### src/rtl/foc_pkg.sv
// -----------------------------------------------------------------------------
// foc_pkg
// Shared types and defaults for the FOC control-loop blocks.
//   pi_ch_e          : PI job channel code sent to the shared PI core
//   pi_sched_state_e : pi_scheduler sequencing states
//   PI_N_DEF/PI_F_DEF: default data width and extra integrator bits
//   state_ch()       : channel that a scheduler state works on
// -----------------------------------------------------------------------------
package foc_pkg;

  localparam int PI_N_DEF = 10;
  localparam int PI_F_DEF = 9;

  typedef enum logic [1:0] {
    CH_D   = 2'd0,
    CH_Q   = 2'd1,
    CH_SPD = 2'd2
  } pi_ch_e;

  typedef enum logic [2:0] {
    ST_IDLE      = 3'd0,
    ST_SPD_ISSUE = 3'd1,
    ST_SPD_WAIT  = 3'd2,
    ST_D_ISSUE   = 3'd3,
    ST_D_WAIT    = 3'd4,
    ST_Q_ISSUE   = 3'd5,
    ST_Q_WAIT    = 3'd6,
    ST_COMMIT    = 3'd7
  } pi_sched_state_e;

  // IDLE and COMMIT report the d channel so that pi_ch rests at 0.
  function automatic pi_ch_e state_ch(input pi_sched_state_e s);
    case (s)
      ST_SPD_ISSUE, ST_SPD_WAIT: return CH_SPD;
      ST_Q_ISSUE, ST_Q_WAIT:     return CH_Q;
      default:                   return CH_D;
    endcase
  endfunction

endpackage

### src/rtl/pi_scheduler_integ_bank.sv
// -----------------------------------------------------------------------------
// pi_integ_bank
// Three-entry register file holding the private PI integrator of each channel.
//   clk, nrst : clock, synchronous active-low reset
//   clr       : synchronous clear of all entries (loop disabled)
//   rd_ch     : read index (channel of the job being issued / awaited)
//   rd_data   : integrator of rd_ch, combinational so it is valid in the
//               same cycle as pi_start
//   wr_en     : write strobe (accepted pi_done)
//   wr_ch     : write index
//   wr_data   : updated integrator from the core
// -----------------------------------------------------------------------------
module pi_integ_bank
  import foc_pkg::*;
#(
  parameter int W = PI_N_DEF + PI_F_DEF
) (
  input  logic         clk,
  input  logic         nrst,
  input  logic         clr,
  input  logic [1:0]   rd_ch,
  output logic [W-1:0] rd_data,
  input  logic         wr_en,
  input  logic [1:0]   wr_ch,
  input  logic [W-1:0] wr_data
);

  logic [W-1:0] entry_q [3];

  generate
    for (genvar gi = 0; gi < 3; gi++) begin : g_entry
      logic [W-1:0] integ_reg;

      always_ff @(posedge clk) begin
        if (!nrst || clr) begin
          integ_reg <= '0;
        end else if (wr_en && (wr_ch == 2'(gi))) begin
          integ_reg <= wr_data;
        end
      end

      assign entry_q[gi] = integ_reg;
    end
  endgenerate

  // Code 3 is not a channel; read it as zero rather than index out of range.
  always_comb begin
    rd_data = '0;
    case (rd_ch)
      2'd0:    rd_data = entry_q[0];
      2'd1:    rd_data = entry_q[1];
      2'd2:    rd_data = entry_q[2];
      default: rd_data = '0;
    endcase
  end

endmodule

### src/rtl/pi_scheduler.sv
// -----------------------------------------------------------------------------
// pi_scheduler
// Time-shares one external PI core between the speed, d-current and q-current
// loops. Each trig starts a control cycle: optional speed job (every SPD_DIV
// triggers when spd_mode=1), then the d job, then the q job, then a commit
// that updates vd/vq together.
//   clk, nrst          : clock, synchronous active-low reset
//   en                 : loop enable; low aborts and clears all loop state
//   trig               : PWM sync pulse
//   spd_mode           : q reference from speed PI (1) or iq_ref_ext (0)
//   spd_ref/spd_fb, id_ref/id_fb, iq_ref_ext/iq_fb : signed loop operands
//   clr_err            : clears overrun / timeout_err
//   pi_start, pi_ch, pi_ref, pi_fb, pi_integ_in     : job request to the core
//   pi_done, pi_out, pi_integ_out                   : core response
//   vd, vq, v_valid    : committed voltage commands and update strobe
//   busy               : sequencer not idle
//   overrun            : sticky, trig seen while busy
//   timeout_err        : sticky, core silent for TIMEOUT cycles
// -----------------------------------------------------------------------------
module pi_scheduler
  import foc_pkg::*;
#(
  parameter int N       = PI_N_DEF,
  parameter int F       = PI_F_DEF,
  parameter int SPD_DIV = 8,
  parameter int TIMEOUT = 64
) (
  input  logic                clk,
  input  logic                nrst,
  input  logic                en,
  input  logic                trig,
  input  logic                spd_mode,
  input  logic signed [N-1:0] spd_ref,
  input  logic signed [N-1:0] spd_fb,
  input  logic signed [N-1:0] id_ref,
  input  logic signed [N-1:0] iq_ref_ext,
  input  logic signed [N-1:0] id_fb,
  input  logic signed [N-1:0] iq_fb,
  input  logic                clr_err,
  output logic                pi_start,
  output logic [1:0]          pi_ch,
  output logic signed [N-1:0] pi_ref,
  output logic signed [N-1:0] pi_fb,
  output logic [N+F-1:0]      pi_integ_in,
  input  logic                pi_done,
  input  logic signed [N-1:0] pi_out,
  input  logic [N+F-1:0]      pi_integ_out,
  output logic signed [N-1:0] vd,
  output logic signed [N-1:0] vq,
  output logic                v_valid,
  output logic                busy,
  output logic                overrun,
  output logic                timeout_err
);

  localparam int DW = (SPD_DIV > 1) ? $clog2(SPD_DIV) : 1;
  localparam int TW = $clog2(TIMEOUT + 1);
  localparam logic [DW-1:0] DIV_LAST  = DW'(SPD_DIV - 1);
  localparam logic [TW-1:0] WAIT_LAST = TW'(TIMEOUT - 1);

  pi_sched_state_e     state_reg, state_next;
  pi_ch_e              ch;
  logic [DW-1:0]       div_cnt_reg;
  logic [TW-1:0]       wait_cnt_reg;
  logic signed [N-1:0] ref_hold_reg, fb_hold_reg;
  logic signed [N-1:0] iq_sp_reg, vd_shadow_reg, vq_shadow_reg;
  logic signed [N-1:0] vd_reg, vq_reg;
  logic                v_valid_reg, overrun_reg, timeout_reg;
  logic signed [N-1:0] live_ref, live_fb;
  logic                in_issue, in_wait, job_done, wait_expired;
  logic                trig_accept;

  assign ch       = state_ch(state_reg);
  assign in_issue = (state_reg == ST_SPD_ISSUE) || (state_reg == ST_D_ISSUE) ||
                    (state_reg == ST_Q_ISSUE);
  assign in_wait  = (state_reg == ST_SPD_WAIT) || (state_reg == ST_D_WAIT) ||
                    (state_reg == ST_Q_WAIT);
  assign job_done = in_wait && pi_done;
  // pi_done in the last allowed cycle still counts as an answer.
  assign wait_expired = in_wait && !pi_done && (wait_cnt_reg == WAIT_LAST);
  assign trig_accept  = trig && (state_reg == ST_IDLE);

  // Operand selection for the job being issued this cycle.
  always_comb begin
    live_ref = '0;
    live_fb  = '0;
    case (ch)
      CH_SPD: begin
        live_ref = spd_ref;
        live_fb  = spd_fb;
      end
      CH_Q: begin
        live_ref = spd_mode ? iq_sp_reg : iq_ref_ext;
        live_fb  = iq_fb;
      end
      default: begin
        live_ref = id_ref;
        live_fb  = id_fb;
      end
    endcase
  end

  always_comb begin
    state_next = state_reg;
    case (state_reg)
      ST_IDLE:
        if (trig) begin
          state_next = ((div_cnt_reg == '0) && spd_mode) ? ST_SPD_ISSUE : ST_D_ISSUE;
        end
      ST_SPD_ISSUE: state_next = ST_SPD_WAIT;
      ST_SPD_WAIT:
        if (pi_done)           state_next = ST_D_ISSUE;
        else if (wait_expired) state_next = ST_IDLE;
      ST_D_ISSUE: state_next = ST_D_WAIT;
      ST_D_WAIT:
        if (pi_done)           state_next = ST_Q_ISSUE;
        else if (wait_expired) state_next = ST_IDLE;
      ST_Q_ISSUE: state_next = ST_Q_WAIT;
      ST_Q_WAIT:
        if (pi_done)           state_next = ST_COMMIT;
        else if (wait_expired) state_next = ST_IDLE;
      ST_COMMIT:  state_next = ST_IDLE;
      default:    state_next = ST_IDLE;
    endcase
  end

  always_ff @(posedge clk) begin
    if (!nrst || !en) begin
      state_reg     <= ST_IDLE;
      div_cnt_reg   <= '0;
      wait_cnt_reg  <= '0;
      ref_hold_reg  <= '0;
      fb_hold_reg   <= '0;
      iq_sp_reg     <= '0;
      vd_shadow_reg <= '0;
      vq_shadow_reg <= '0;
      vd_reg        <= '0;
      vq_reg        <= '0;
      v_valid_reg   <= 1'b0;
    end else begin
      state_reg   <= state_next;
      v_valid_reg <= 1'b0;

      if (trig_accept) begin
        div_cnt_reg <= (div_cnt_reg == DIV_LAST) ? '0 : div_cnt_reg + 1'b1;
      end

      // Snapshot operands while pi_start is high; the core sees the held copy
      // for the rest of the job. The wait counter reads k in the k-th cycle
      // after pi_start.
      if (in_issue) begin
        ref_hold_reg <= live_ref;
        fb_hold_reg  <= live_fb;
        wait_cnt_reg <= TW'(1);
      end else if (in_wait) begin
        wait_cnt_reg <= wait_cnt_reg + 1'b1;
      end

      if (job_done) begin
        case (ch)
          CH_SPD:  iq_sp_reg     <= pi_out;
          CH_Q:    vq_shadow_reg <= pi_out;
          default: vd_shadow_reg <= pi_out;
        endcase
      end

      if (state_reg == ST_COMMIT) begin
        vd_reg      <= vd_shadow_reg;
        vq_reg      <= vq_shadow_reg;
        v_valid_reg <= 1'b1;
      end
    end
  end

  // Sticky flags survive en=0; a new event in the same cycle beats clr_err.
  always_ff @(posedge clk) begin
    if (!nrst) begin
      overrun_reg <= 1'b0;
      timeout_reg <= 1'b0;
    end else begin
      if (en && trig && (state_reg != ST_IDLE)) overrun_reg <= 1'b1;
      else if (clr_err)                         overrun_reg <= 1'b0;

      if (en && wait_expired) timeout_reg <= 1'b1;
      else if (clr_err)       timeout_reg <= 1'b0;
    end
  end

  pi_integ_bank #(
    .W(N + F)
  ) u_integ_bank (
    .clk     (clk),
    .nrst    (nrst),
    .clr     (!en),
    .rd_ch   (ch),
    .rd_data (pi_integ_in),
    .wr_en   (job_done && en),
    .wr_ch   (ch),
    .wr_data (pi_integ_out)
  );

  assign pi_start    = in_issue;
  assign pi_ch       = ch;
  assign pi_ref      = in_issue ? live_ref : ref_hold_reg;
  assign pi_fb       = in_issue ? live_fb : fb_hold_reg;
  assign vd          = vd_reg;
  assign vq          = vq_reg;
  assign v_valid     = v_valid_reg;
  assign busy        = (state_reg != ST_IDLE);
  assign overrun     = overrun_reg;
  assign timeout_err = timeout_reg;

endmodule
### config.mk
export PLATFORM = asap7
export DESIGN_NAME = pi_scheduler
export DESIGN_NICKNAME = d
export VERILOG_FILES = /design/src/rtl/foc_pkg.sv /design/src/rtl/pi_scheduler_integ_bank.sv /design/src/rtl/pi_scheduler.sv
export SDC_FILE = /design/constraint.sdc
export NUM_CORES = 1
export LEC_CHECK = 0
export BUFFER_PORTS_ARGS = -buffer_cell BUFx2_ASAP7_75t_R
export CAP_MARGIN = 5
export CORE_MARGIN = 1.5
export CORE_UTILIZATION = 46
export CORNER = BC
export DETAILED_ROUTE_END_ITERATION = 6
export MAX_ROUTING_LAYER = M5
export PLACE_DENSITY = 0.79
export SYNTH_ARGS = -nofsm -noshare
export SYNTH_HDL_FRONTEND = slang
export SYNTH_HIERARCHICAL = 1
export SYNTH_MINIMUM_KEEP_SIZE = 0
export SYNTH_SLANG_ARGS = --single-unit
### constraint.sdc
# times in ps, capacitances in fF
create_clock -name clk -period 380 [get_ports clk]
set_input_delay 76 -clock clk [delete_from_list [all_inputs] [get_ports clk]]
set_output_delay 76 -clock clk [all_outputs]
set_load 5 [all_outputs]
==> results.cfg, run 1 <==
[critical_path]
start_kind = register
reg2reg_depth = 6
worst_ep_required_time_ps = 304
cp_top_family = buffers and inverters
crit_slowest_cell = BUFx4
crit_chain = BUFx4 > INVx1 > AO21x1 > BUFx3 > NAND2x1 > OA21x2 > BUFx2
r2r_slack_ps = 62
cp_max_fo = 51
end_kind = primary output
worstSetupEndpoint = pi_ref[9]
reg2reg_to = u_integ_bank/g_entry[0].integ_reg[6]
path_class = reg2out
crit_arrival_ps = 292
cp.depth = 7
crit_start = state_reg[1]
worst-path-buf-inv = 4
reg2reg_from = state_reg[0]
critPathMaxStageDelay_ps = 47

[timing]
hold_viol_final = 0
worst_pin_slew_ps = 167
fmax_mhz = 2720
slew_violations = 0
whs_ps = 34.5
slew-limit-headroom = 0.478
period_needed_ps = 368
grt_setup_unrepaired = no
setup_viol = 0
setup-tns-final_ps = 0
timing.final.crit_share = 0.968
finClkSkew_ps = 4.14

[die]
fp-row-count = 55
fp.dieW_um = 18.1
dieArea_um2 = 329
die_y_um = 18.1
coreArea_um2 = 224
io_pins = 162
initial_core_util = 0.470

[logic_synthesis]
synth_fp_nets = 941
synth_area_um2 = 105
synth_adder_area_share = 0
synth_xor_area_frac = 0.00762
ys_seq_area_frac = 0.396
synth_cells = 845
yosys.area_share.simple = 0.206
avgSynthCellArea_um2 = 0.125
synth.distinct_cells = 34
synth_comb_area_leader = compound AO/OA/AOI/OAI gates
synth_compound_area_frac = 0.272
synth_seq_cells = 143
synth_warnings = 33

[power_and_ir_drop]
power_frac_seq = 0.420
p_leak_nw = 78.3
p_int_w = 0.00101
vdd_drop_max_v = 0.00377
power.share.switching = 0.270
clockPowerShare = 0.440
p_per_area_mw_per_mm2 = 11300
pwr-share-comb = 0.140
p_sw_w = 0.000372

[detailed_routing]
drc = 0
routedWlPerCell_um = 2.09
drt-pass1-iter-count = 4
via_per_inst = 7.20
route.vias.total = 7829
wl_um = 2280
drtIter0Drc = 231
drtAntennaViolNets = 0

[final_layout]
drive_gt1_frac = 0.426
final_common_cell = BUFx2
finalNetCount = 1062
antenna_cells = 0
final_cell_mix = BUFx2, DFFHQNx1, INVx1
area_delta_synth_final_pct = 15.9
largest_register_ffs = 57
final.fill_count = 1164

[cts]
cts_made_buffers = 17
cts-root-buf = BUFx4
cts_buffer_depth = 2
tritoncts = done
clock_latency_ps = 62
htreeDepth = 4
cts_hold_buf = 0
cts_sinks = 143
clk_pin_slew_ps = 13

[hold_path]
hold_start = clr_err
min_path_type = in2reg

[status]
outcome = completed

[global_route]
overflow = 0
grt_max_degree = 77
grtUsageTotal = 0.107
grt_pass1_vias = 7130
grt_pass1_wl_um = 3520

[placement]
hpwl_um = 1570
gp_congestion = 0.591
port_buffers = 161

[job]
drv_cap = 0
## synthesized netlist by cell type (all sizes together)
library cell  number  share of area
AND2              35          0.030
AND3              20          0.017
AND4               8         0.0078
AO21              44          0.037
AO32               1         0.0011
AO33               1         0.0014
AOI21             10          0.011
AOI211            10          0.017
BUF               77          0.061
DFFHQN           143           0.40
INV              137          0.057
NAND2             77          0.065
NAND3              1         0.0015
NOR2              14          0.012
OA21              32          0.031
OA211            127           0.14
OA31               1         0.0021
OAI21              3         0.0033
OAI22             20          0.028
OR2                1        0.00083
OR3               16          0.013
OR4               61          0.059
OR5                1         0.0011
XNOR2              2         0.0030
XOR2               3         0.0046
## routing by layer
layer	GRT usage	wire length [um]
M2	0.190	901
M6	-	0
M3	0.149	1010
M4	0.0422	277
M5	0.0238	86
M7	-	0
## worst reg2reg max path: stages, from the launching register on
cell and delay, ps:
DFFHQNx1 41, XNOR2x2 27, NOR2x1 11, BUFx3 44
INVx1 83, AND3x1 65, OA211x2 38
## power groups by stage
stage / clock (W) / combinational, W / sequential, W
global placement: 0 / 0.000193 / 0.000597
finish: 0.000607 / 0.000193 / 0.000578
floorplan: 0 / 0.000145 / 0.000596
CTS: 0.000610 / 0.000194 / 0.000579
global route: 0.000629 / 0.000201 / 0.000578
detailed placement: 0 / 0.000193 / 0.000597
## area by class of cell
class | count | area, um^2 | share of cell area
clock buffer | 21 | 4.39 | 0.0360
clock inverter | 10 | 1.92 | 0.0158
inverter | 137 | 6.02 | 0.0494
multi-input combinational | 488 | 51.2 | 0.420
sequential | 143 | 41.7 | 0.342
tap | 110 | 3.21 | 0.0263
timing repair buffer | 179 | 13.5 | 0.111
## worst min-delay path by stage
stage                       endpoint  depth (start not counted)  slack, ps
finish                   timeout_err                          4         35
global route        vq_shadow_reg[4]                          2         32
CTS                      timeout_err                          4         33
detailed placement       timeout_err                          1         36
global placement         timeout_err                          1         36
floorplan                timeout_err                          1         35
## timing repair
item	in CTS	in global routing
setup buffers	0	6
resized for setup	0	2
setup endpoints to repair	0	35
## stage by stage
stage | setup WS (ps) | total power, W | utilization | instances | area, um^2
global route | 1.31 | 0.00141 | 0.545 | 1088 | 122
finish | 12.1 | 0.00138 | 0.545 | 1088 | 122
detailed placement | 63.2 | 0.000790 | 0.514 | 1051 | 115
global placement | 65.6 | 0.000789 | 0.514 | 1051 | 115
floorplan | 67.5 | 0.000741 | - | 845 | 105
CTS | 4.79 | 0.00138 | 0.542 | 1082 | 121
## kinds of logic after synthesis
logic type	Yosys count
AO/OA/AOI/OAI	249
XOR/XNOR	5
buffers and inverters	214
flip-flops	143
AND/OR/NAND/NOR	234
(Power assumes the default switching activity.)
==> run 2: changes to the inputs <==
==> constraint.sdc (replaced) <==
# times in ps, capacitances in fF
create_clock -name clk -period 380 [get_ports clk]
set_input_delay 19 -clock clk [delete_from_list [all_inputs] [get_ports clk]]
set_output_delay 19 -clock clk [all_outputs]
set_load 5 [all_outputs]
==> results.cfg, run 2 (synthesized netlist as in run 1, its figures left out) <==
[critical_path]
critPathMaxStageDelay_ps = 54
crit_slowest_cell = INVx1
reg2reg_from = state_reg[2]
path_class = reg2out
worst_ep_required_time_ps = 361
cp_max_fo = 51
crit_arrival_ps = 332
crit_start = state_reg[1]
crit_chain = BUFx3 > INVx1 > AO21x1 > BUFx3 > NAND2x1 > OA21x2 > BUFx2
end_kind = primary output
start_kind = register
critPathMostFrequentCell = BUFx3

[detailed_routing]
via_per_inst = 7.07
route.vias.total = 8174
routedWlPerCell_um = 2.05
drt-pass1-iter-count = 4
drtAntennaViolNets = 0
wl_um = 2370
drc = 0
drtIter0Drc = 246

[die]
io_pins = 162
fp.dieW_um = 18.1
coreArea_um2 = 224
dieArea_um2 = 329
initial_core_util = 0.470
die_y_um = 18.1
fp-row-count = 55

[hold_path]
hold_start = pi_out[6]
min_path_type = in2reg

[final_layout]
area_delta_synth_final_pct = 21.2
drive_gt1_frac = 0.464
seq_area_um2 = 41.7
final.fill_count = 1101
final_cell_mix = BUFx2, DFFHQNx1, INVx1
final_area_um2 = 128
multiInputGateArea_um2 = 51.2
antenna_cells = 0
final_common_cell = BUFx2
finalNetCount = 1129
largest_register_ffs = 57

[cts]
tritoncts = done
post_cts_resized = 0
htreeDepth = 4
cts_made_buffers = 17
cts_buffer_depth = 2
cts-root-buf = BUFx4
cts_sinks = 143
cts_setup_buffers = 0
cts_hold_buf = 63
clk_pin_slew_ps = 17
clock_latency_ps = 63

[timing]
slew_violations = 0
worst_pin_slew_ps = 177
timing.final.crit_share = 0.925
fmax_mhz = 2850
finClkSkew_ps = 4.20
period_needed_ps = 351
slew-limit-headroom = 0.446
setup-tns-final_ps = 0
grt_setup_unrepaired = no
hold_viol_final = 0
setup_viol = 0
whs_ps = 1.79

[placement]
hpwl_um = 1550
port_buffers = 161
gp_congestion = 0.590
place_area_um2 = 115

[global_route]
grt_max_degree = 77
overflow = 0
grt_pass1_wl_um = 3710
grtUsageTotal = 0.112
grt_pass1_vias = 7572

[power_and_ir_drop]
p_total_w = 0.00147
p_per_area_mw_per_mm2 = 11500
vdd_drop_max_v = 0.00623
p_leak_nw = 81.1

[status]
outcome = completed

[job]
drv_cap = 0
[run 2: cell count changes in the layout (fill, tap and decap cells not counted), sizes merged]
cell and delta:
CKINVDC +1, BUF +68, INV -1
[run 2: per-stage QoR]
| stage | utilization | worst slack [ps] | instances |
|---|---|---|---|
| 2_1_floorplan | - | 125 | 845 |
| 3_3_place_gp | 0.513 | 84.5 | 1050 |
| 3_5_place_dp | 0.513 | 80.9 | 1050 |
| 4_1_cts | 0.566 | 27.8 | 1145 |
| 5_1_grt | 0.570 | 10.2 | 1156 |
| 6_report | 0.570 | 28.6 | 1156 |
[run 2: final timing paths]
kind         slack, ps                              endpoint  cells past startpoint
max reg2reg         81  u_integ_bank/g_entry[1].integ_reg[8]                      6
min reg2reg         42                        fb_hold_reg[4]                      1
min                  2                      vd_shadow_reg[6]                      4
max                 29                             pi_ref[8]                      7
[run 2: layer usage]
metal	part of all wire	GRT usage	vias up	wire length, um
M3	0.46	0.164	519	1090
M2	0.39	0.200	4268	931
M7	0	-	-	0
M1	-	-	3298	-
M6	0	-	0	0
M4	0.11	0.0355	89	268
M5	0.034	0.0240	0	81
[run 2: area by class of cell]
cell class              instances  share of cell area
repair buffers                246               0.142
well taps                     110              0.0252
clock inverters                10              0.0174
flip-flops and latches        143               0.327
clock buffers                  22              0.0395
multi-input cells             488               0.401
inverters                     137              0.0472
[run 2: power breakdown]
part	switching, W	internal (W)
Clock	0.000275	0.000402
Combinational	0.000113	0.0000963
Sequential	0.00000343	0.000575
[run 2: worst max-delay path: cells and delay by family, from the launching register on]
kind                   cells  cell delay [ps]
and+or+nand+nor            1               19
AOI/OAI and AO/OA          2               47
DFF                        1               41
buffers and inverters      4              152
